Note: the PDK is modified. The flow below ran on ASAP7 with modified .lib files, in which the cells' delays, pin capacitances and power were randomly rescaled. The results are therefore not those of the original ASAP7. The other PDK files (.lef, .gds, wire RC) are unchanged.

$ cat config.mk
export PLATFORM = asap7
export DESIGN_NAME = ddram_arbiter_flat
export DESIGN_NICKNAME = d
export VERILOG_FILES = /design/src/rtl/ddram_arbiter_pkg.sv /design/src/rtl/ddram_arbiter_if.sv /design/src/rtl/ddram_arbiter_pick.sv /design/src/rtl/ddram_arbiter.sv /design/src/flat_wrapper.sv
export SDC_FILE = /design/constraint.sdc
export NUM_CORES = 1
export LEC_CHECK = 0
export ABC_CLOCK_PERIOD_IN_PS = 399
export BC_NLDM_LIB_FILES = /design/modified/asap7sc7p5t_AO_RVT_FF_nldm_211120.lib /design/modified/asap7sc7p5t_INVBUF_RVT_FF_nldm_220122.lib /design/modified/asap7sc7p5t_OA_RVT_FF_nldm_211120.lib /design/modified/asap7sc7p5t_SIMPLE_RVT_FF_nldm_211120.lib /design/modified/asap7sc7p5t_SEQ_RVT_FF_nldm_220123.lib
export BUFFER_PORTS_ARGS = -buffer_cell BUFx2_ASAP7_75t_R
export CORE_AREA = 2 2 16.4 16.6
export CORNER = BC
export CTS_BUF_LIST = BUFx8_ASAP7_75t_R
export CTS_CLUSTER_SIZE = 14
export DETAILED_ROUTE_END_ITERATION = 10
export DIE_AREA = 0 0 18.4 18.6
export PLACE_DENSITY_LB_ADDON = 0.05
export SYNTH_ARGS = -nofsm -noshare
export SYNTH_HDL_FRONTEND = slang
export SYNTH_SLANG_ARGS = --single-unit
export TNS_END_PERCENT = 30
$ cat constraint.sdc
# times in ps, capacitances in fF
create_clock -name DDRAM_CLK -period 399 [get_ports DDRAM_CLK]
set_clock_uncertainty 15 [all_clocks]
set_input_delay 19.95 -clock DDRAM_CLK [delete_from_list [all_inputs] [get_ports DDRAM_CLK]]
set_output_delay 19.95 -clock DDRAM_CLK [all_outputs]
set_load 2 [all_outputs]
$ cat src/rtl/ddram_arbiter_pkg.sv
// Shared types and constants for the two-client DDRAM arbiter.
// Optional build macro DDRAM_ARB_PRIO_EN selects fixed priority instead of round-robin.
package ddram_arb_pkg;

    localparam int ADDR_W = 29;
    localparam int DATA_W = 64;
    localparam int BE_W   = DATA_W / 8;

    localparam logic C_CPU  = 1'b0;
    localparam logic C_SECD = 1'b1;

    typedef enum logic [1:0] {
        IDLE      = 2'd0,
        GRANT     = 2'd1,
        WRITE     = 2'd2,
        READ_WAIT = 2'd3
    } arb_state_t;

endpackage

$ cat src/rtl/ddram_arbiter_if.sv
// DDRAM Avalon-style master bus: the arbiter uses the master modport, the memory the slave one.
interface ddram_arbiter_if #(
    parameter int CNT_W = 8
);
    import ddram_arb_pkg::*;

    logic              DDRAM_BUSY;
    logic [CNT_W-1:0]  DDRAM_BURSTCNT;
    logic [ADDR_W-1:0] DDRAM_ADDR;
    logic [DATA_W-1:0] DDRAM_DOUT;
    logic              DDRAM_DOUT_READY;
    logic              DDRAM_RD;
    logic [DATA_W-1:0] DDRAM_DIN;
    logic [BE_W-1:0]   DDRAM_BE;
    logic              DDRAM_WE;

    modport master (
        input  DDRAM_BUSY, DDRAM_DOUT, DDRAM_DOUT_READY,
        output DDRAM_BURSTCNT, DDRAM_ADDR, DDRAM_RD, DDRAM_DIN, DDRAM_BE, DDRAM_WE
    );

    modport slave (
        output DDRAM_BUSY, DDRAM_DOUT, DDRAM_DOUT_READY,
        input  DDRAM_BURSTCNT, DDRAM_ADDR, DDRAM_RD, DDRAM_DIN, DDRAM_BE, DDRAM_WE
    );

endinterface

$ cat src/rtl/ddram_arbiter_pick.sv
// Combinational two-way picker: round-robin on `last`, or fixed CPU priority
// when DDRAM_ARB_PRIO_EN is defined.
module ddram_arb_pick
    import ddram_arb_pkg::*;
(
    input  logic [1:0] req,
    input  logic       last,
    output logic       grant,
    output logic       valid
);

    always_comb begin
        valid = |req;
        grant = C_CPU;
        if (req == 2'b11) begin
`ifdef DDRAM_ARB_PRIO_EN
            grant = C_CPU;
`else
            grant = ~last;
`endif
        end else if (req[1]) begin
            grant = C_SECD;
        end
    end

`ifdef DDRAM_ARB_PRIO_EN
    logic unused_last;
    assign unused_last = last;
`endif

endmodule

$ cat src/rtl/ddram_arbiter.sv
// Shares one 64-bit DDRAM master port between the CPU (client 0) and SECD (client 1) paths.
// Build macro DDRAM_ARB_PRIO_EN (in ddram_arb_pick) switches round-robin to fixed CPU priority.
module ddram_arbiter
    import ddram_arb_pkg::*;
#(
    parameter int CNT_W = 8
) (
    input  logic              DDRAM_CLK,
    input  logic              reset,
    ddram_arbiter_if.master   ddram,

    output logic              c0_busy,
    input  logic [CNT_W-1:0]  c0_burstcnt,
    input  logic [ADDR_W-1:0] c0_addr,
    output logic [DATA_W-1:0] c0_dout,
    output logic              c0_dout_ready,
    input  logic              c0_rd,
    input  logic              c0_we,
    input  logic [DATA_W-1:0] c0_din,
    input  logic [BE_W-1:0]   c0_be,

    output logic              c1_busy,
    input  logic [CNT_W-1:0]  c1_burstcnt,
    input  logic [ADDR_W-1:0] c1_addr,
    output logic [DATA_W-1:0] c1_dout,
    output logic              c1_dout_ready,
    input  logic              c1_rd,
    input  logic              c1_we,
    input  logic [DATA_W-1:0] c1_din,
    input  logic [BE_W-1:0]   c1_be,

    output logic [1:0]        dbg_state
);

    localparam logic [CNT_W-1:0] CNT_ONE = {{(CNT_W-1){1'b0}}, 1'b1};

    arb_state_t       state;
    logic             grant;
    logic             last;
    logic [CNT_W-1:0] cnt;

    logic             pick_grant;
    logic             pick_valid;

    logic              own_rd;
    logic              own_we;
    logic [CNT_W-1:0]  own_burst;
    logic [ADDR_W-1:0] own_addr;
    logic [DATA_W-1:0] own_din;
    logic [BE_W-1:0]   own_be;
    logic              own_busy;
    logic              own_ready;
    logic              accept_wr;
    logic              accept_rd;

    ddram_arb_pick u_pick (
        .req   ({c1_rd | c1_we, c0_rd | c0_we}),
        .last  (last),
        .grant (pick_grant),
        .valid (pick_valid)
    );

    always_comb begin
        if (grant == C_SECD) begin
            own_rd    = c1_rd;
            own_we    = c1_we;
            own_burst = c1_burstcnt;
            own_addr  = c1_addr;
            own_din   = c1_din;
            own_be    = c1_be;
        end else begin
            own_rd    = c0_rd;
            own_we    = c0_we;
            own_burst = c0_burstcnt;
            own_addr  = c0_addr;
            own_din   = c0_din;
            own_be    = c0_be;
        end
    end

    // A write request masks a simultaneous read from the same client.
    assign accept_wr = own_we & ~ddram.DDRAM_BUSY;
    assign accept_rd = own_rd & ~own_we & ~ddram.DDRAM_BUSY;

    always_ff @(posedge DDRAM_CLK) begin
        if (reset) begin
            state <= IDLE;
            grant <= C_CPU;
            last  <= C_SECD;
            cnt   <= '0;
        end else begin
            case (state)
                IDLE: begin
                    if (pick_valid) begin
                        grant <= pick_grant;
                        state <= GRANT;
                    end
                end
                GRANT: begin
                    if (!(own_rd || own_we)) begin
                        state <= IDLE;
                    end else if (accept_wr) begin
                        if (own_burst <= CNT_ONE) begin
                            state <= IDLE;
                            last  <= grant;
                        end else begin
                            state <= WRITE;
                            cnt   <= own_burst - CNT_ONE;
                        end
                    end else if (accept_rd) begin
                        state <= READ_WAIT;
                        cnt   <= (own_burst == '0) ? CNT_ONE : own_burst;
                    end
                end
                WRITE: begin
                    if (accept_wr) begin
                        cnt <= cnt - CNT_ONE;
                        if (cnt == CNT_ONE) begin
                            state <= IDLE;
                            last  <= grant;
                        end
                    end
                end
                READ_WAIT: begin
                    if (ddram.DDRAM_DOUT_READY) begin
                        cnt <= cnt - CNT_ONE;
                        if (cnt == CNT_ONE) begin
                            state <= IDLE;
                            last  <= grant;
                        end
                    end
                end
                default: state <= IDLE;
            endcase
        end
    end

    always_comb begin
        ddram.DDRAM_BURSTCNT = own_burst;
        ddram.DDRAM_ADDR     = own_addr;
        ddram.DDRAM_DIN      = own_din;
        ddram.DDRAM_BE       = own_be;
        ddram.DDRAM_RD       = (state == GRANT) & own_rd & ~own_we;
        ddram.DDRAM_WE       = ((state == GRANT) || (state == WRITE)) & own_we;

        own_busy  = ((state == GRANT) || (state == WRITE)) ? ddram.DDRAM_BUSY : 1'b1;
        own_ready = (state == READ_WAIT) & ddram.DDRAM_DOUT_READY;

        c0_busy       = 1'b1;
        c1_busy       = 1'b1;
        c0_dout_ready = 1'b0;
        c1_dout_ready = 1'b0;
        if (grant == C_SECD) begin
            c1_busy       = own_busy;
            c1_dout_ready = own_ready;
        end else begin
            c0_busy       = own_busy;
            c0_dout_ready = own_ready;
        end
    end

    assign c0_dout   = ddram.DDRAM_DOUT;
    assign c1_dout   = ddram.DDRAM_DOUT;
    assign dbg_state = state;

endmodule
$ cat src/flat_wrapper.sv
// flat-port wrapper written by rule: the top's interface ports become plain ports
module ddram_arbiter_flat import ddram_arb_pkg::*;
#(
    parameter int CNT_W = 8
)
  (DDRAM_CLK, reset, c0_busy, c0_burstcnt, c0_addr, c0_dout, c0_dout_ready, c0_rd, c0_we, c0_din, c0_be, c1_busy, c1_burstcnt, c1_addr, c1_dout, c1_dout_ready, c1_rd, c1_we, c1_din, c1_be, dbg_state, ddram_DDRAM_BUSY, ddram_DDRAM_DOUT, ddram_DDRAM_DOUT_READY, ddram_DDRAM_BURSTCNT, ddram_DDRAM_ADDR, ddram_DDRAM_RD, ddram_DDRAM_DIN, ddram_DDRAM_BE, ddram_DDRAM_WE);
  ddram_arbiter_if #(.CNT_W(CNT_W)) ddram_i ();
  input  logic DDRAM_CLK;
  input  logic reset;
  output logic c0_busy;
  input  logic [CNT_W-1:0] c0_burstcnt;
  input  logic [ADDR_W-1:0] c0_addr;
  output logic [DATA_W-1:0] c0_dout;
  output logic c0_dout_ready;
  input  logic c0_rd;
  input  logic c0_we;
  input  logic [DATA_W-1:0] c0_din;
  input  logic [BE_W-1:0] c0_be;
  output logic c1_busy;
  input  logic [CNT_W-1:0] c1_burstcnt;
  input  logic [ADDR_W-1:0] c1_addr;
  output logic [DATA_W-1:0] c1_dout;
  output logic c1_dout_ready;
  input  logic c1_rd;
  input  logic c1_we;
  input  logic [DATA_W-1:0] c1_din;
  input  logic [BE_W-1:0] c1_be;
  output logic [1:0] dbg_state;
  input wire logic [$bits(ddram_i.DDRAM_BUSY)-1:0] ddram_DDRAM_BUSY;
  input wire logic [$bits(ddram_i.DDRAM_DOUT)-1:0] ddram_DDRAM_DOUT;
  input wire logic [$bits(ddram_i.DDRAM_DOUT_READY)-1:0] ddram_DDRAM_DOUT_READY;
  output wire logic [$bits(ddram_i.DDRAM_BURSTCNT)-1:0] ddram_DDRAM_BURSTCNT;
  output wire logic [$bits(ddram_i.DDRAM_ADDR)-1:0] ddram_DDRAM_ADDR;
  output wire logic [$bits(ddram_i.DDRAM_RD)-1:0] ddram_DDRAM_RD;
  output wire logic [$bits(ddram_i.DDRAM_DIN)-1:0] ddram_DDRAM_DIN;
  output wire logic [$bits(ddram_i.DDRAM_BE)-1:0] ddram_DDRAM_BE;
  output wire logic [$bits(ddram_i.DDRAM_WE)-1:0] ddram_DDRAM_WE;
  assign ddram_i.DDRAM_BUSY = ddram_DDRAM_BUSY;
  assign ddram_i.DDRAM_DOUT = ddram_DDRAM_DOUT;
  assign ddram_i.DDRAM_DOUT_READY = ddram_DDRAM_DOUT_READY;
  assign ddram_DDRAM_BURSTCNT = ddram_i.DDRAM_BURSTCNT;
  assign ddram_DDRAM_ADDR = ddram_i.DDRAM_ADDR;
  assign ddram_DDRAM_RD = ddram_i.DDRAM_RD;
  assign ddram_DDRAM_DIN = ddram_i.DDRAM_DIN;
  assign ddram_DDRAM_BE = ddram_i.DDRAM_BE;
  assign ddram_DDRAM_WE = ddram_i.DDRAM_WE;
  ddram_arbiter #(.CNT_W(CNT_W)) u_core (.DDRAM_CLK(DDRAM_CLK), .reset(reset), .ddram(ddram_i), .c0_busy(c0_busy), .c0_burstcnt(c0_burstcnt), .c0_addr(c0_addr), .c0_dout(c0_dout), .c0_dout_ready(c0_dout_ready), .c0_rd(c0_rd), .c0_we(c0_we), .c0_din(c0_din), .c0_be(c0_be), .c1_busy(c1_busy), .c1_burstcnt(c1_burstcnt), .c1_addr(c1_addr), .c1_dout(c1_dout), .c1_dout_ready(c1_dout_ready), .c1_rd(c1_rd), .c1_we(c1_we), .c1_din(c1_din), .c1_be(c1_be), .dbg_state(dbg_state));
endmodule
$ cat asap7_excerpts/config.mk
# Excerpt of asap7/config.mk
# The design's config.mk overrides what is set with ?=.
export DONT_USE_CELLS          = *x1p*_ASAP7* *xp*_ASAP7*
export DONT_USE_CELLS          += SDF* ICG*
export PLACE_DENSITY ?= 0.60
export MIN_ROUTING_LAYER       ?= M2
export MIN_CLK_ROUTING_LAYER   ?= M4
export MAX_ROUTING_LAYER       ?= M7
$ cat asap7_excerpts/tech.lef
# Excerpt of asap7/lef/asap7_tech_1x_201209.lef
LAYER M2
  TYPE ROUTING ;
  DIRECTION HORIZONTAL ;
  WIDTH 0.018 ;
  PITCH 0.045 0.036 ;
END M2
LAYER M3
  TYPE ROUTING ;
  DIRECTION VERTICAL ;
  PITCH 0.036 ;
  WIDTH 0.018 ;
END M3
LAYER M4
  TYPE ROUTING ;
  DIRECTION HORIZONTAL ;
  PITCH 0.048 ;
  WIDTH 0.024 ;
END M4
LAYER M5
  TYPE ROUTING ;
  DIRECTION VERTICAL ;
  PITCH 0.048 ;
  WIDTH 0.024 ;
END M5
LAYER M6
  TYPE ROUTING ;
  DIRECTION HORIZONTAL ;
  PITCH 0.064 ;
  WIDTH 0.032 ;
END M6
LAYER M7
  TYPE ROUTING ;
  DIRECTION VERTICAL ;
  PITCH 0.064 ;
  WIDTH 0.032 ;
  TYPE ROUTING ;
  DIRECTION VERTICAL ;
END M7
# Excerpt of asap7/lef/asap7sc7p5t_28_R_1x_220121a.lef
SITE asap7sc7p5t
  CLASS CORE ;
  SIZE 0.054 BY 0.270 ;
END asap7sc7p5t
$ cat asap7_excerpts/setRC.tcl
# Excerpt of asap7/setRC.tcl
# kohm/um and fF/um, for estimates until the routed wires are extracted.
set_layer_rc -layer M2 -resistance 4.62311E-02 -capacitance 1.84542E-01
set_layer_rc -layer M3 -resistance 3.63251E-02 -capacitance 1.53955E-01
set_layer_rc -layer M4 -resistance 2.03083E-02 -capacitance 1.89434E-01
set_layer_rc -layer M5 -resistance 1.93005E-02 -capacitance 1.71593E-01
set_layer_rc -layer M6 -resistance 1.18619E-02 -capacitance 1.76146E-01
set_layer_rc -layer M7 -resistance 1.25311E-02 -capacitance 1.47030E-01
set_wire_rc -signal -resistance 3.23151E-02 -capacitance 1.73323E-01
set_wire_rc -clock -resistance 5.13971E-02 -capacitance 1.44549E-01
$ cat asap7_excerpts/modified/cells.lib
/* Modified .lib (not the original ASAP7 values) */
/* An excerpt, not the whole library; the values are the modified ones that the flow read. Cells:
   for some kinds of gate, the type with the most total area after synthesis of run 1. It also
   covers part of the worst setup path after synthesis of run 1. Delay tables are given for some
   arcs of that path, cut to the rows and columns near its slews and loads. Where several tables fit
   an arc's edges, the slowest sets its delay; tables that set no delay on this path are left out.
   Further tables are examples, with their first few index points only. Units and nominal
   conditions, the same in each file, are given once. Other cells, attributes and tables are
   omitted. */
/* /design/modified/asap7sc7p5t_AO_RVT_FF_nldm_211120.lib (modified) */
library (asap7sc7p5t_AO_RVT_FF_nldm_211120) {
  delay_model : table_lookup;
  capacitive_load_unit (1,ff);
  leakage_power_unit : "1pW";
  time_unit : "1ps";
  voltage_unit : "1V";
  nom_voltage : 0.77;
  lu_table_template (delay_template_7x7_x1) {
    variable_1 : input_net_transition;
    variable_2 : total_output_net_capacitance;
  }
  power_lut_template (power_template_7x7_x1) {
    variable_1 : input_transition_time;
    variable_2 : total_output_net_capacitance;
  }
  cell (AO21x1_ASAP7_75t_R) {
    area : 0.08748;
    leakage_power () {
      value : 51.6695;
    }
    pin (Y) {
      direction : output;
      function : "(A1 * A2) + (B)";
      max_capacitance : 46.08;
      internal_power () {
        related_pin : "B";
        when : "(!A1 * !A2)";
        rise_power (power_template_7x7_x1) {
          index_1 ("5, 10, 20");
          index_2 ("0.72, 1.44");
          values ( \
            "0.112107, 0.117381", \
            "0.106724, 0.111064", \
            "0.103572, 0.107506" \
          );
        }
      }
    }
    pin (A1) {
      direction : input;
      capacitance : 0.508407;
    }
    pin (A2) {
      direction : input;
      capacitance : 0.520022;
    }
    pin (B) {
      direction : input;
      capacitance : 0.52026;
    }
  }
  cell (AOI211x1_ASAP7_75t_R) {
    area : 0.17496;
    pin (Y) {
      direction : output;
      function : "(!A1 * !B * !C) + (!A2 * !B * !C)";
      max_capacitance : 46.08;
      timing () {
        related_pin : "B";
        timing_sense : negative_unate;
        timing_type : combinational;
        when : "(!A1 * A2 * !C)";
        cell_rise (delay_template_7x7_x1) {
          index_1 ("5, 10, 20, 40");
          index_2 ("0.72, 1.44");
          values ( \
            "14.4828, 18.8162", \
            "16.2521, 20.6107", \
            "19.1552, 24.054", \
            "23.3039, 29.1226" \
          );
        }
      }
    }
    pin (A1) {
      direction : input;
      capacitance : 0.750931;
    }
    pin (A2) {
      direction : input;
      capacitance : 0.81754;
    }
    pin (B) {
      direction : input;
      capacitance : 0.79956;
    }
    pin (C) {
      direction : input;
      capacitance : 0.868938;
    }
  }
}
/* /design/modified/asap7sc7p5t_INVBUF_RVT_FF_nldm_220122.lib (modified) */
library (asap7sc7p5t_INVBUF_RVT_FF_nldm_211120) {
  lu_table_template (delay_template_7x7_x1) {
    variable_1 : input_net_transition;
    variable_2 : total_output_net_capacitance;
  }
  power_lut_template (power_template_7x7_x1) {
    variable_1 : input_transition_time;
    variable_2 : total_output_net_capacitance;
  }
  cell (BUFx2_ASAP7_75t_R) {
    area : 0.0729;
    leakage_power () {
      value : 38.2706;
    }
    pin (Y) {
      direction : output;
      function : "A";
      max_capacitance : 92.16;
      internal_power () {
        related_pin : "A";
        rise_power (power_template_7x7_x1) {
          index_1 ("5, 10");
          index_2 ("1.44, 2.88, 5.76");
          values ( \
            "0.225307, 0.235589, 0.246502", \
            "0.218563, 0.227516, 0.237905" \
          );
        }
      }
    }
    pin (A) {
      direction : input;
      capacitance : 0.594353;
    }
  }
  cell (BUFx6f_ASAP7_75t_R) {
    area : 0.1458;
    pin (Y) {
      direction : output;
      function : "A";
      max_capacitance : 184.32;
      timing () {
        related_pin : "A";
        timing_sense : positive_unate;
        timing_type : combinational;
        cell_fall (delay_template_7x7_x1) {
          index_1 ("10, 20");
          index_2 ("2.88, 5.76, 11.52");
          values ( \
            "19.1121, 21.4273, 25.3754", \
            "23.5101, 25.8611, 29.7369" \
          );
        }
      }
    }
    pin (A) {
      direction : input;
      capacitance : 1.37315;
    }
  }
  cell (INVx1_ASAP7_75t_R) {
    area : 0.04374;
    leakage_power () {
      value : 12.068;
    }
    pin (Y) {
      direction : output;
      function : "!A";
      max_capacitance : 46.08;
      timing () {
        related_pin : "A";
        timing_sense : negative_unate;
        timing_type : combinational;
        cell_rise (delay_template_7x7_x1) {
          index_1 ("5, 10");
          index_2 ("0.72, 1.44, 2.88");
          values ( \
            "8.13393, 11.2268, 17.283", \
            "10.4487, 13.8604, 19.8894" \
          );
        }
      }
    }
    pin (A) {
      direction : input;
      capacitance : 0.478601;
    }
  }
}
/* /design/modified/asap7sc7p5t_OA_RVT_FF_nldm_211120.lib (modified) */
library (asap7sc7p5t_OA_RVT_FF_nldm_211120) {
  lu_table_template (delay_template_7x7_x1) {
    variable_1 : input_net_transition;
    variable_2 : total_output_net_capacitance;
  }
  cell (OA211x2_ASAP7_75t_R) {
    area : 0.11664;
    pin (Y) {
      direction : output;
      function : "(A1 * B * C) + (A2 * B * C)";
      max_capacitance : 92.16;
      timing () {
        related_pin : "C";
        timing_sense : positive_unate;
        timing_type : combinational;
        when : "(A1 * A2 * B)";
        cell_fall (delay_template_7x7_x1) {
          index_1 ("20, 40, 80");
          index_2 ("1.44, 2.88");
          values ( \
            "46.6489, 50.9159", \
            "57.0072, 61.2771", \
            "74.6133, 79.1564" \
          );
        }
      }
    }
    pin (A1) {
      direction : input;
      capacitance : 0.546578;
    }
    pin (A2) {
      direction : input;
      capacitance : 0.576123;
    }
    pin (B) {
      direction : input;
      capacitance : 0.441387;
    }
    pin (C) {
      direction : input;
      capacitance : 0.451734;
    }
  }
  cell (OA21x2_ASAP7_75t_R) {
    area : 0.10206;
    leakage_power () {
      value : 52.0929;
    }
    pin (Y) {
      direction : output;
      function : "(A1 * B) + (A2 * B)";
      max_capacitance : 92.16;
    }
    pin (A1) {
      direction : input;
      capacitance : 0.624541;
    }
    pin (A2) {
      direction : input;
      capacitance : 0.654975;
    }
    pin (B) {
      direction : input;
      capacitance : 0.642684;
    }
  }
}
/* /design/modified/asap7sc7p5t_SIMPLE_RVT_FF_nldm_211120.lib (modified) */
library (asap7sc7p5t_SIMPLE_RVT_FF_nldm_250407) {
  lu_table_template (delay_template_7x7) {
    variable_1 : input_net_transition;
    variable_2 : total_output_net_capacitance;
  }
  power_lut_template (power_template_7x7) {
    variable_1 : input_transition_time;
    variable_2 : total_output_net_capacitance;
  }
  cell (AND2x2_ASAP7_75t_R) {
    area : 0.08748;
    cell_leakage_power : 49.3503;
    leakage_power () {
      value : 49.3503;
    }
    pin (Y) {
      direction : output;
      function : "(A * B)";
      max_capacitance : 92.16;
      timing () {
        related_pin : "A";
        timing_sense : positive_unate;
        timing_type : combinational;
        cell_fall (delay_template_7x7) {
          index_1 ("20, 40, 80");
          index_2 ("1.44, 2.88");
          values ( \
            "19.6175, 21.8524", \
            "24.8308, 27.1642", \
            "32.2146, 34.7428" \
          );
        }
      }
      internal_power () {
        related_pin : "B";
        rise_power (power_template_7x7) {
          index_1 ("5, 10, 20");
          index_2 ("1.44, 2.88");
          values ( \
            "0.433106, 0.447569", \
            "0.426557, 0.439198", \
            "0.418315, 0.426134" \
          );
        }
      }
    }
    pin (A) {
      direction : input;
      capacitance : 0.446766;
    }
    pin (B) {
      direction : input;
      capacitance : 0.455839;
    }
  }
  cell (NAND2x1_ASAP7_75t_R) {
    area : 0.08748;
    cell_leakage_power : 36.5114;
    leakage_power () {
      value : 36.5114;
    }
    pin (Y) {
      direction : output;
      function : "(!A) + (!B)";
      max_capacitance : 46.08;
      timing () {
        related_pin : "A";
        timing_sense : negative_unate;
        timing_type : combinational;
        cell_rise (delay_template_7x7) {
          index_1 ("5, 10");
          index_2 ("0.72, 1.44");
          values ( \
            "13.0283, 16.3921", \
            "15.7819, 19.1658" \
          );
        }
      }
    }
    pin (A) {
      direction : input;
      capacitance : 0.927923;
    }
    pin (B) {
      direction : input;
      capacitance : 0.929273;
    }
  }
  cell (NOR2x1_ASAP7_75t_R) {
    area : 0.08748;
    cell_leakage_power : 22.4777;
    leakage_power () {
      value : 22.4777;
    }
    pin (Y) {
      direction : output;
      function : "(!A * !B)";
      max_capacitance : 46.08;
      timing () {
        related_pin : "A";
        timing_sense : negative_unate;
        timing_type : combinational;
        cell_rise (delay_template_7x7) {
          index_1 ("5, 10");
          index_2 ("0.72, 1.44");
          values ( \
            "8.78647, 11.2328", \
            "10.3647, 12.8891" \
          );
        }
      }
    }
    pin (A) {
      direction : input;
      capacitance : 0.860658;
    }
    pin (B) {
      direction : input;
      capacitance : 0.87231;
    }
  }
  cell (OR3x1_ASAP7_75t_R) {
    area : 0.08748;
    cell_leakage_power : 42.956;
    leakage_power () {
      value : 42.956;
    }
    pin (Y) {
      direction : output;
      function : "(A) + (B) + (C)";
      max_capacitance : 46.08;
    }
    pin (A) {
      direction : input;
      capacitance : 0.666769;
    }
    pin (B) {
      direction : input;
      capacitance : 0.625451;
    }
    pin (C) {
      direction : input;
      capacitance : 0.659193;
    }
  }
  cell (OR4x1_ASAP7_75t_R) {
    area : 0.10206;
    pin (Y) {
      direction : output;
      function : "(A) + (B) + (C) + (D)";
      max_capacitance : 46.08;
      timing () {
        related_pin : "A";
        timing_sense : positive_unate;
        timing_type : combinational;
        cell_fall (delay_template_7x7) {
          index_1 ("10, 20, 40");
          index_2 ("1.44, 2.88");
          values ( \
            "23.0651, 27.2939", \
            "25.4867, 29.7113", \
            "29.9673, 34.2678" \
          );
        }
      }
    }
    pin (A) {
      direction : input;
      capacitance : 0.670069;
    }
    pin (B) {
      direction : input;
      capacitance : 0.625918;
    }
    pin (C) {
      direction : input;
      capacitance : 0.624581;
    }
    pin (D) {
      direction : input;
      capacitance : 0.643052;
    }
  }
  cell (XNOR2x2_ASAP7_75t_R) {
    area : 0.16038;
    cell_leakage_power : 84.9008;
    leakage_power () {
      value : 84.9008;
    }
    pin (Y) {
      direction : output;
      function : "(A * B) + (!A * !B)";
      max_capacitance : 92.16;
      timing () {
        related_pin : "A";
        timing_sense : non_unate;
        timing_type : combinational;
        cell_rise (delay_template_7x7) {
          index_1 ("5, 10");
          index_2 ("1.44, 2.88, 5.76");
          values ( \
            "30.0662, 33.3539, 39.2566", \
            "31.7415, 35.0371, 40.9338" \
          );
        }
      }
    }
    pin (A) {
      direction : input;
      capacitance : 0.974016;
    }
    pin (B) {
      direction : input;
      capacitance : 0.912906;
    }
  }
}
/* /design/modified/asap7sc7p5t_SEQ_RVT_FF_nldm_220123.lib (modified) */
library (asap7sc7p5t_SEQ_RVT_FF_nldm_220123) {
  lu_table_template (delay_template_7x7) {
    variable_1 : input_net_transition;
    variable_2 : total_output_net_capacitance;
  }
  cell (DFFHQNx1_ASAP7_75t_R) {
    area : 0.2916;
    leakage_power () {
      value : 97.9537;
    }
    pin (QN) {
      direction : output;
      function : "IQN";
      max_capacitance : 46.08;
      timing () {
        related_pin : "CLK";
        timing_sense : non_unate;
        timing_type : rising_edge;
        cell_fall (delay_template_7x7) {
          index_1 ("5, 10");
          index_2 ("2.88, 5.76, 11.52");
          values ( \
            "38.2403, 46.3915, 59.9869", \
            "39.6474, 47.7977, 61.3795" \
          );
        }
      }
    }
    pin (CLK) {
      direction : input;
      capacitance : 0.401948;
    }
    pin (D) {
      direction : input;
      capacitance : 0.478439;
    }
    ff (IQN,IQNN) {
      clocked_on : "CLK";
      next_state : "!D";
    }
  }
}
The following results are with the modified .lib, not the original.
======== After elaboration in Yosys (flattened, before gate mapping) ========
Index checks and enable logic that the tools add are counted.
W data, S select, Z words.
word-level totals
  flip-flop bits (word level) ............. 12
  input bits .............................. 290
  output and inout bits ................... 245
  logic and storage cells ................. 80
operators by class
  $add $sub $neg .......................... 2
  order comparisons ....................... 1
  eq/ne operators ......................... 14
  muxes and demuxes ....................... 37
  bitwise operators ....................... 12
  reductions and logical operators ........ 10
operators with widths
  kind                   number
  $mux W8                9
  $mux W64               1
  $mux W29               1
  $pmux W8 S3            1
  $mux W2                8
  $sub A8 B1 Y8 const B  2
  $mux W1                15
  $reduce_and A6 Y1      2
  $ne A2 B1 Y1 const B   5
  $eq A8 B1 Y1 const B   1
  $le A8 B1 Y1 const B   1
  $logic_not A8 Y1       1
  $pmux W2 S4            1
  $and A1 B1 Y1          7
  $eq A2 B2 Y1 const B   3
  $ne A4 B2 Y1 const B   1
  $reduce_and A4 Y1      1
  $ne A3 B1 Y1 const B   1
  $ne A3 B3 Y1 const B   1
  $not A1 Y1             3
  $pmux W1 S3            1
  $reduce_bool A3 Y1     1
  $eq A2 B1 Y1 const B   1
  $logic_not A2 Y1       1
  5 further kinds        7

======== Depth between registers and ports, before layout ========
Gate-level depths: netlist of run 1.
  word-level depth ........................ 8
  mapped depth ............................ 8
  depth with buffers taken out ............ 7

======== By module ========
Synthesis of run 1 repeated with hierarchy kept, for this count alone.
unflattened totals
  cell total of the unflattened synthesis .. 536
  area total of the unflattened synthesis .. 49.076 um^2
modules (own cells, without submodules)
  module          times used  cells each  area an instance (um^2)  seq. area each (um^2)
  ddram_arbiter   1           533         48.785                   3.499
  ddram_arb_pick  1           3           0.292                    0.000

======== Worst setup path before layout of run 1 ========
Ideal clock, no wire load.
  path type ............................... register to register
  start ................................... reg u_core.grant
  end ..................................... reg u_core.cnt[4]
  data arrival time ....................... 270.3 ps
  setup slack ............................. 103.1 ps
  cell stages (with the launch flop) ...... 9
  period minus slack after synthesis ...... 295.9 ps
  cell sequence ........................... DFFHQNx1 > AND2x2 > AO21x1 > BUFx6f > OR4x1 > OA21x2 > OA21x2 > OA211x2 > AOI211x1
between the ends
  longest elaborated chain between the ends .. 7
  elaborated cells between the ends (all ways) .. 22
RTL lines
  item                                                   line                  source
  from (decl)                                            ddram_arbiter.sv:38   logic grant;
  from (signal assigned)                                 ddram_arbiter.sv:95   grant <= pick_grant;
  $mux W8 (*)                                            ddram_arbiter.sv:64   if (grant == C_SECD) begin
  net ddram_DDRAM_BURSTCNT[2]                            flat_wrapper.sv:32    output wire logic [$bits(ddram_i.DDRAM_BURSTCNT)-1:0] ddram_DDRAM_BURSTCNT;
  branches (longest 6 deep; another with $sub A8 B1 Y8)  --
  to (signal assigned)                                   ddram_arbiter.sv:108  cnt <= own_burst - CNT_ONE;
  to (signal assigned)                                   ddram_arbiter.sv:112  cnt <= (own_burst == '0) ? CNT_ONE : own_burst;
  to (signal assigned)                                   ddram_arbiter.sv:117  cnt <= cnt - CNT_ONE;
  to (decl)                                              ddram_arbiter.sv:40   logic [CNT_W-1:0] cnt;
Mark *: on every way through the listed nets, which the timed path passes. The select of a mux whose other input is x is not followed.
A chain may end at the register's enable or synchronous reset.

======== Worst setup path in the final report of run 1 ========
  start ................................... reg u_core.grant
  end ..................................... out ddram_DDRAM_RD
between the ends
  longest elaborated chain between the ends .. 3
  elaborated cells between the ends (all ways) .. 5
RTL lines
  item                                                line                  source
  $mux W1                                             ddram_arbiter.sv:64
  $and A1 B1 Y1 / $not A1 Y1 (equally long branches)  ddram_arbiter.sv:143  ddram.DDRAM_RD = (state == GRANT) & own_rd & ~own_we;
  $and A1 B1 Y1 (*)                                   ddram_arbiter.sv:143
  to (decl)                                           flat_wrapper.sv:34    output wire logic [$bits(ddram_i.DDRAM_RD)-1:0] ddram_DDRAM_RD;
Every way passes the cells marked *; elsewhere a longest branch is shown, timed or not.

======== Cells and area after synthesis of run 1, for the excerpt's cell types ========
cells by type
  cell              number  area (um^2)
  BUFx2             159     11.591
  AND2x2            118     10.323
  AO21x1            116     10.148
  DFFHQNx1          12      3.499
  OR3x1             15      1.312
  OA21x2            12      1.225
  OR4x1             7       0.714
  NAND2x1           8       0.700
  XNOR2x2           4       0.642
  INVx1             14      0.612
  BUFx6f            4       0.583
  OA211x2           5       0.583
  AOI211x1          3       0.525
  NOR2x1            3       0.262
  other types (17)  49      5.628
  total             529     48.347

======== Worst setup path after synthesis of run 1, arc by arc ========
Ideal clock, no wire load.
launch
  path type ............................... register to register
  clock arrival at the launching flip-flop .. 0.0 ps
arcs
  cell      pins     edges       input transition (ps)  load (fF)  arc delay (ps)  arrival at the output (ps)
  DFFHQNx1  CLK->QN  rise->fall  0.0                    5.62       44.6            44.6
  AND2x2    A->Y     fall->fall  34.5                   0.52       21.9            66.5
  AO21x1    B->Y     fall->fall  5.9                    1.37       26.6            93.1
  BUFx6f    A->Y     fall->fall  16.2                   5.24       23.7            116.9
  OR4x1     A->Y     fall->fall  11.6                   1.73       24.3            141.2
  OA21x2    A2->Y    fall->fall  13.6                   1.74       29.0            170.2
  OA21x2    A2->Y    fall->fall  13.0                   5.24       36.5            206.7
  OA211x2   C->Y     fall->fall  25.7                   0.80       47.7            254.4
  AOI211x1  B->Y     fall->rise  14.2                   0.48       15.9            270.3
at the end point
  data arrival time ....................... 270.3 ps
  data required time ...................... 373.4 ps
  setup slack ............................. 103.1 ps

The following results are with the modified .lib, not the original.
==> results of run 1 <==
## registers in the layout, indices dropped and copies added, names as in the netlist
signal	flops
u_core.last	1
u_core.cnt	8
u_core.dbg_state	2
u_core.grant	1
## worst max-delay path, stage by stage, from the launching register on
cell and delay, ps:
DFFHQNx2 64, INVx6 32, BUFx4f 71, AO21x1 57, AND4x1 15, BUFx2 22
## logic make-up (layout without fill, tap and decap cells)
logic type | after synthesis | count (layout) | share of synthesized area [%]
buffers and inverters | 181 | 368 | 27.2
AOI/OAI and AO/OA | 154 | 154 | 30.7
and+or+nand+nor | 174 | 174 | 32.2
xor gates and xnor gates | 8 | 8 | 2.65
DFF | 12 | 12 | 7.24
## path summary, 6_finish.rpt
path / startpoint / end / cells past startpoint
worst max-delay path: u_core.grant$_SDFFE_PP0P_ / ddram_DDRAM_RD / 5
worst min register to register: u_core.cnt[5]$_SDFFE_PP0P_ / u_core.cnt[5]$_SDFFE_PP0P_ / 1
worst max register to register: u_core.grant$_SDFFE_PP0P_ / u_core.cnt[4]$_SDFFE_PP0P_ / 7
worst min-delay path: reset / u_core.cnt[2]$_SDFFE_PP0P_ / 3
## metal layers
metal | routed length (µm) | vias to the layer above | track usage [%]
M1 | - | 2003 | -
M2 | 803 | 2491 | 14.7
M3 | 937 | 494 | 14.1
M4 | 544 | 290 | 8.82
M5 | 335 | 71 | 5.37
M6 | 21 | 10 | 0.739
M7 | 0 | - | 0
## through the flow
stage                     power (W)  cells
final                      0.000754    822
after global routing       0.000793    822
after CTS                  0.000764    822
after detailed placement   0.000713    817
after global placement     0.000715    817
after floorplan            0.000567    529
## layout by cell type (no fill, tap or decap), types with 2 or more instances in the layout
cell	netlist	final
AND2x2	118	118
AND3x1	6	6
AND4x1	7	7
AO21x1	116	116
AO221x1	2	2
AOI211x1	3	3
AOI21x1	6	6
BUFx2	159	343
BUFx3	2	3
BUFx8	0	3
DFFHQNx1	12	11
INVx1	14	15
NAND2x1	8	8
NOR2x1	3	3
OA211x2	5	5
OA21x2	12	12
OAI21x1	7	7
OR2x2	6	6
OR3x1	15	15
OR4x1	7	7
XNOR2x2	4	4
XOR2x2	4	4
## area by class of cell
type	instances	area share, %
well taps	106	4.74
multi-input cells	336	48.6
inverters	16	1.21
flip-flops and latches	12	5.39
repair buffers	348	39.2
clock buffers	3	0.805
clock inverters	1	0.0671
## power groups by stage
stage | Clock [W] | Sequential, W | Combinational [W]
5_1_grt | 0.0000518 | 0.0000762 | 0.000665
6_report | 0.0000498 | 0.0000737 | 0.000631
2_1_floorplan | 0 | 0.0000631 | 0.000504
4_1_cts | 0.0000504 | 0.0000741 | 0.000639
3_5_place_dp | 0 | 0.0000750 | 0.000638
3_3_place_gp | 0 | 0.0000744 | 0.000640
## repair_timing
item,in CTS,in global routing
endpoints found under the hold margin,6,0
gates resized for setup,0,2
hold buffers,1,0
setup endpoints to repair,0,38
==> metrics.yaml, run 1 <==
synthesis:
  yosys.area.top_type: "BUFx2"
  syn-cell-area_um2: 48.3
  ys_top_cells_by_area: "BUFx2 24%, AND2x2 21%, AO21x1 21%"
  syn-num-nets: 819
  synth.distinct_cells: 31
  synthFlopType: "DFFHQNx1"
  synth_seq_cells: 12
  async_flop_share_pct: 0
  ys_top_cells_by_count: "159 x BUFx2, 118 x AND2x2, 116 x AO21x1"
  ys_warn_count: 1
  ys_seq_area_share_pct: 7.24
  synth_cells: 529
  synth_top_area_share_pct: 24.0
  avgSynthCellArea_um2: 0.0914
  yosys.cell_count.top_type: "BUFx2"
timing:
  fmax_ghz: 2.65
  fin_ws_ps: 21.6
  min_period_ps: 377
  fin_crit_sh_pct: 94.6
  hold_slack_ps: 3.44
  hold_viol_final: 0
  slew_viol_final: 0
  setup_viol: 0
  relSlewSlack_pct: 44.7
  finalSetupTns_ps: 0
  rsz0062_at_grt: "no"
  tightestPinTransition_ps: 177
critical_path:
  cp.arrival_ps: 342
  path_class: "reg -> out"
  reg2reg_slack_ps: 41
  critPathMaxFanout: 94
  required_ps: 364
  startpoint_type: "flip-flop"
  worstSetupEndpointType: "output pin"
final_layout:
  final-seq-area_um2: 3.51
  final_cell_area_um2: 65.2
  num-fill-cells: 1159
  syn_to_final_growth_pct: 34.9
  num_antenna_cells: 0
  final_util_pct: 31.8
  drive_gt1_share_pct: 70.8
  nNetsFinal: 1007
  multi_input_area_um2: 31.7
cts:
  cts_buffers: 3
  post-cts-setup-buffers: 0
  cts_buffer_depth: 2
  cts_root_buf: "BUFx8"
  h-tree-depth: 1
  clkTransAtPathRegs_ps: 12
  cts_tree: "done"
  cts_sinks: 12
  clk_latency_ps: 47
route:
  finalWirelength_mm: 2.64
  first_iter_violations: 70
  wire_per_inst_um: 3.22
  drcViolationCount: 0
  dr.pass1.iters: 3
  vias_per_cell: 6.52
  drtAntennaViolNets: 0
  num_vias: 5359
run:
  maxCapViolCount: 0
power_and_ir_drop:
  peakVddDrop_v: 0.00283
  p_comb_share_pct: 83.6
  seqPwrFrac_pct: 9.8
  p_clk_share_pct: 6.6
  power_density_nw_per_um2: 11600
  p_int_w: 0.000413
  power.switching_w: 0.000341
  p_sw_share_pct: 45.2
  leakage_nw: 22.4
place:
  placed_cell_area_um2: 64.5
  gp_routability_congestion: 0.558
  io_buffers: 342
  dp_slack_ps: 47.6
  place_hpwl_mm: 2.35
grt:
  grt_max_degree: 95
  grt_pass1_vias: 4970
  grt_pass1_wl_mm: 3.54
  grt_overflow_total: 0
  gr-usage-all-layers_pct: 8.63
floorplan:
  ios: 535
  row_count: 53
  core_area_um2: 205
  initial_core_util_pct: 23.6
  die_h_um: 18.6
  fp.dieW_um: 18.4
  die_area_um2: 342
outcome:
  outcome: "finished, final reports clean"
min_path:
  hold_class: "in -> reg"
No activity file was read; power rests on OpenSTA's default activity.
==> inputs of run 2 (changes only) <==
--- a/config.mk
+++ b/config.mk
@@ -15,6 +15,7 @@
 export DETAILED_ROUTE_END_ITERATION = 10
 export DIE_AREA = 0 0 18.4 18.6
 export PLACE_DENSITY_LB_ADDON = 0.05
+export REMOVE_ABC_BUFFERS = 1
 export SYNTH_ARGS = -nofsm -noshare
 export SYNTH_HDL_FRONTEND = slang
 export SYNTH_SLANG_ARGS = --single-unit
The following results are with the modified .lib, not the original.
==> run 2 against run 1 <==
Maximum frequency rose by 2.1%. Cell count did not move. Non-clock buffer count did not move. Combinational power rose by 0.8%. Critical endpoint is now ddram_DDRAM_BURSTCNT[0]. Largest power group unchanged.
==> metrics.yaml, run 2 (synthesis gave the netlist of run 1 again) <==
outcome:
  outcome: "finished, final reports clean"
critical_path:
  crit_path_cell_trace: "INVx6 -> BUFx4f -> AOI21x1 -> INVx1 -> BUFx2"
  max_stage_delay_ps: 80
  worstSetupEndpointType: "output pin"
  cp.arrival_ps: 335
  path_class: "reg -> out"
  required_ps: 364
  reg2reg_slack_ps: 31
  crit_slowest_cell: "BUFx4f"
  startpoint_type: "flip-flop"
  critPathTopFamily: "buffers and inverters"
  critPathBufInv: 4
  critPathMaxFanout: 91
place:
  placedCellCount: 817
  io_buffers: 342
  placed_cell_area_um2: 64.5
  gp_routability_congestion: 0.631
  place_hpwl_mm: 3.29
  dp_slack_ps: 4.84
floorplan:
  core_area_um2: 205
  die_area_um2: 342
  row_count: 53
  fp.dieW_um: 18.4
  initial_core_util_pct: 23.6
  die_h_um: 18.6
  ios: 535
run:
  maxCapViolCount: 0
grt:
  grt_overflow_total: 0
  grt_pass1_vias: 5419
  grt_max_degree: 92
  m4_usage_pct: 22.6
  gr-usage-all-layers_pct: 11.8
  use_m2_pct: 13.0
  grtUsagem3_pct: 11.0
  busiest_layer: "M4"
  grt_pass1_wl_mm: 4.56
route:
  dr.pass1.iters: 2
  first_iter_violations: 68
  drcViolationCount: 0
  finalWirelength_mm: 3.56
  num_vias: 5512
  wire_per_inst_um: 4.33
  drtAntennaViolNets: 0
  vias_per_cell: 6.71
timing:
  hold_viol_final: 0
  relSlewSlack_pct: 49.2
  fmax_ghz: 2.71
  fin_ws_ps: 29.5
  setup_viol: 0
  tightestPinTransition_ps: 163
  fin_crit_sh_pct: 92.6
  rsz0062_at_grt: "no"
  slew_viol_final: 0
  min_period_ps: 369
cts:
  cts_tree: "done"
  cts_sinks: 12
  cts_buffers: 3
  cts_buffer_depth: 2
  clkTransAtPathRegs_ps: 12
  clk_latency_ps: 48
  cts_root_buf: "BUFx8"
  h-tree-depth: 1
final_layout:
  top_register: "u_core.cnt"
  syn_to_final_growth_pct: 34.9
  largest_reg_flops: 8
  num-fill-cells: 1128
  stdcell_count: 822
  num_antenna_cells: 0
  layout_common_cells: "343 x BUFx2, 118 x AND2x2, 116 x AO21x1"
  final_cell_area_um2: 65.2
  mostFrequentLayoutCell: "BUFx2"
  drive_gt1_share_pct: 70.8
  nNetsFinal: 1007
  final_util_pct: 31.8
min_path:
  hold_class: "in -> reg"
power_and_ir_drop:
  power_density_nw_per_um2: 11600
  peakVddDrop_v: 0.00242
  leakage_nw: 22.4
  totalPowerFinal_w: 0.000759
-- run 2: where the power goes --
part	switching (W)	internal (W)	leakage (nW)	total, W
clock network	0.0000157	0.0000344	0.207	0.0000501
logic	0.000304	0.000331	20.9	0.000636
registers	0.0000254	0.0000480	1.27	0.0000734
total	0.000346	0.000413	22.4	0.000759
-- run 2: area by class of cell --
cell class	count	area (µm²)	area share [%]
tap	106	3.09	4.74
multi-input combinational	336	31.7	48.6
timing repair buffer	348	25.5	39.2
inverter	16	0.787	1.21
clock buffer	3	0.525	0.805
clock inverter	1	0.0437	0.0671
sequential	12	3.51	5.39
-- run 2: per-stage QoR --
step / hold slack, ps / setup TNS (ps)
6_report: 2.12 / 0
5_1_grt: 4.45 / 0
4_1_cts: 2.77 / 0
3_5_place_dp: 25.3 / 0
3_3_place_gp: 25.3 / 0
2_1_floorplan: 2.24 / -2654
-- run 2: worst paths after layout --
| check | end | start | depth (start not counted) |
|---|---|---|---|
| hold / removal | u_core.cnt[2]$_SDFFE_PP0P_ | reset | 3 |
| setup / recovery | ddram_DDRAM_BURSTCNT[0] | u_core.grant$_SDFFE_PP0P_ | 5 |
| hold reg to reg | u_core.cnt[5]$_SDFFE_PP0P_ | u_core.cnt[5]$_SDFFE_PP0P_ | 1 |
| setup reg to reg | u_core.cnt[4]$_SDFFE_PP0P_ | u_core.grant$_SDFFE_PP0P_ | 8 |
-- run 2: layer usage --
metal / routed length (µm) / share of wire [%]
M6: 159 / 4.5
M5: 717 / 20
M3: 745 / 21
M4: 1220 / 34
M2: 712 / 20
M7: 0 / 0
-- run 2: worst min-delay path: stages --
cell and delay (ps):
BUFx2 14, BUFx2 27, AOI21x1 12
-- run 2: timing repair --
action / in CTS / in global routing
setup endpoints to repair: 1 / 6
hold endpoints to repair: 6 / 0
resized for setup: 1 / 1
hold buffers: 1 / 0
setup buffers: 0 / 0
pin swaps: 0 / 0
==> inputs of run 3 (changes only) <==
--- a/config.mk
+++ b/config.mk
@@ -7,7 +7,7 @@
 export LEC_CHECK = 0
 export ABC_CLOCK_PERIOD_IN_PS = 399
 export BC_NLDM_LIB_FILES = /design/modified/asap7sc7p5t_AO_RVT_FF_nldm_211120.lib /design/modified/asap7sc7p5t_INVBUF_RVT_FF_nldm_220122.lib /design/modified/asap7sc7p5t_OA_RVT_FF_nldm_211120.lib /design/modified/asap7sc7p5t_SIMPLE_RVT_FF_nldm_211120.lib /design/modified/asap7sc7p5t_SEQ_RVT_FF_nldm_220123.lib
-export BUFFER_PORTS_ARGS = -buffer_cell BUFx2_ASAP7_75t_R
+export BUFFER_PORTS_ARGS = -buffer_cell BUFx4_ASAP7_75t_R
 export CORE_AREA = 2 2 16.4 16.6
 export CORNER = BC
 export CTS_BUF_LIST = BUFx8_ASAP7_75t_R
The following results are with the modified .lib, not the original.
==> run 3 against run 2 <==
Non-clock buffer count stayed put. Clock power barely moved. Sequential power grew 6.3%. Maximum frequency decreased by 1.7%. Routed wire length up 2.2%. Worst hold slack better by 0.79 ps. Critical path type unchanged. Critical path depth shrank 1. Largest cell class is now non-clock buffers. Sequential share of layout area shrank 0.71 points. Sequential cell count unchanged. Core utilization rose by 4.8 points.
==> metrics.yaml, run 3 (synthesis gave the netlist of run 1 again) <==
floorplan:
  fp.dieW_um: 18.4
  die_area_um2: 342
  ios: 535
  row_count: 53
  die_h_um: 18.6
  core_area_um2: 205
  initial_core_util_pct: 23.6
grt:
  gr-usage-all-layers_pct: 12.1
  grt_overflow_total: 0
  grt_pass1_vias: 5555
  grt_pass1_wl_mm: 4.67
  grt_max_degree: 90
final_layout:
  num_antenna_cells: 0
  mostFrequentLayoutCell: "BUFx4"
  largest_reg_flops: 8
  nNetsFinal: 1007
  multi_input_area_um2: 31.7
  drive_gt1_share_pct: 70.8
  num-fill-cells: 1078
  final-seq-area_um2: 3.51
  top_register: "u_core.cnt"
  syn_to_final_growth_pct: 55.4
  layout_common_cells: "342 x BUFx4, 118 x AND2x2, 116 x AO21x1"
critical_path:
  cp.arrival_ps: 341
  critPathMaxFanout: 89
  startpoint_type: "flip-flop"
  rr_endpoint: "u_core.cnt[5]$_SDFFE_PP0P_"
  reg2reg_slack_ps: 36
  max_stage_delay_ps: 69
  path_class: "reg -> out"
  required_ps: 364
  r2r_start: "u_core.grant$_SDFFE_PP0P_"
  crit_slowest_cell: "BUFx4f"
  rr_worst_depth: 7
  crit_path_cell_trace: "INVx6 -> BUFx4f -> AO21x1 -> BUFx4"
  worstSetupEndpointType: "output pin"
timing:
  fin_ws_ps: 23.1
  fin_crit_sh_pct: 94.2
  relSlewSlack_pct: 47.3
  hold_viol_final: 0
  setup_viol: 0
  hold_slack_ps: 2.91
  tightestPinTransition_ps: 169
  slew_viol_final: 0
  fmax_ghz: 2.66
  min_period_ps: 376
  rsz0062_at_grt: "no"
place:
  dp_slack_ps: 44.2
  io_buffers: 342
  place_hpwl_mm: 3.38
  gp_routability_congestion: 0.643
cts:
  h-tree-depth: 1
  post-cts-setup-buffers: 0
  cts_tree: "done"
  cts_buffer_depth: 2
  cts_sinks: 12
  clkTransAtPathRegs_ps: 13
  cts_root_buf: "BUFx8"
  clk_latency_ps: 48
  cts_buffers: 3
route:
  vias_per_cell: 6.65
  drcViolationCount: 0
  dr.pass1.iters: 4
  num_vias: 5467
  wire_per_inst_um: 4.42
  finalWirelength_mm: 3.64
  drtAntennaViolNets: 0
  first_iter_violations: 103
power_and_ir_drop:
  leakage_nw: 27.2
  power_density_nw_per_um2: 11300
  peakVddDrop_v: 0.00213
min_path:
  hold_depth: 3
  hold_class: "in -> reg"
  min_to: "u_core.cnt[2]$_SDFFE_PP0P_"
  min_from: "reset"
run:
  maxCapViolCount: 0
outcome:
  outcome: "finished, final reports clean"
-- run 3: cell count changes in the layout (fill, tap and decap cells not counted) --
cell,delta
BUFx6f,-1
BUFx3,+1
BUFx2,-342
BUFx4,+342
-- run 3: final cells by class --
cell class,count,area share [%]
Timing Repair Buffer,348,47.2
Clock inverter,1,0.0582
Multi-Input combinational cell,336,42.2
Inverter,16,1.05
Sequential cell,12,4.68
Tap cell,106,4.11
Clock buffer,3,0.699
-- run 3: where the power goes --
| group | switching [W] | internal [W] | total (W) |
|---|---|---|---|
| Combinational | 0.000300 | 0.000424 | 0.000724 |
| Clock | 0.0000155 | 0.0000344 | 0.0000499 |
| Sequential | 0.0000299 | 0.0000481 | 0.0000780 |
| Total | 0.000346 | 0.000506 | 0.000852 |
-- run 3: worst max path at each step --
| stage | from | endpoint | slack [ps] | depth (start not counted) |
|---|---|---|---|---|
| floorplan | u_core.grant$_SDFFE_PP0P_ | u_core.cnt[4]$_SDFFE_PP0P_ | -174 | 7 |
| global placement | u_core.grant$_SDFFE_PP0P_ | u_core.cnt[5]$_SDFFE_PP0P_ | 48 | 7 |
| detailed placement | u_core.grant$_SDFFE_PP0P_ | u_core.cnt[5]$_SDFFE_PP0P_ | 44 | 7 |
| CTS | u_core.grant$_SDFFE_PP0P_ | ddram_DDRAM_DIN[62] | 6 | 4 |
| global route | u_core.grant$_SDFFE_PP0P_ | ddram_DDRAM_DIN[15] | 8 | 4 |
| finish | u_core.grant$_SDFFE_PP0P_ | ddram_DDRAM_DIN[27] | 23 | 4 |
-- run 3: layer usage --
| metal | vias to the layer above | GRT usage, % | routed length [µm] |
|---|---|---|---|
| M3 | 597 | 11.5 | 769 |
| M2 | 2409 | 13.9 | 756 |
| M1 | 2003 | - | - |
| M7 | - | 0 | 1 |
| M5 | 58 | 13.7 | 737 |
| M4 | 388 | 22.2 | 1210 |
| M6 | 12 | 5.21 | 166 |
-- run 3: worst max-delay path, delay by kind of cell, from the launching register on --
kind | cells | cell delay [ps]
AO/OA/AOI/OAI | 1 | 58
buffers and inverters | 3 | 139
flip-flops | 1 | 64
-- run 3: through the flow --
step	power [W]	utilization (%)	instance area [µm²]	std cells	TNS [ps]
after floorplan	0.000501	-	36.0	364	-2654
after global placement	0.000812	36.4	74.4	817	0
after detailed placement	0.000808	36.4	74.4	817	0
after CTS	0.000861	36.7	75.1	822	0
after global routing	0.000890	36.7	75.1	822	0
final	0.000852	36.7	75.1	822	0
-- run 3: what timing repair did --
action                                  4_1_cts  5_1_grt
resized for setup                             0        2
hold endpoints to repair                      6        0
hold buffers                                  1        0
endpoints found under the setup margin        0       84
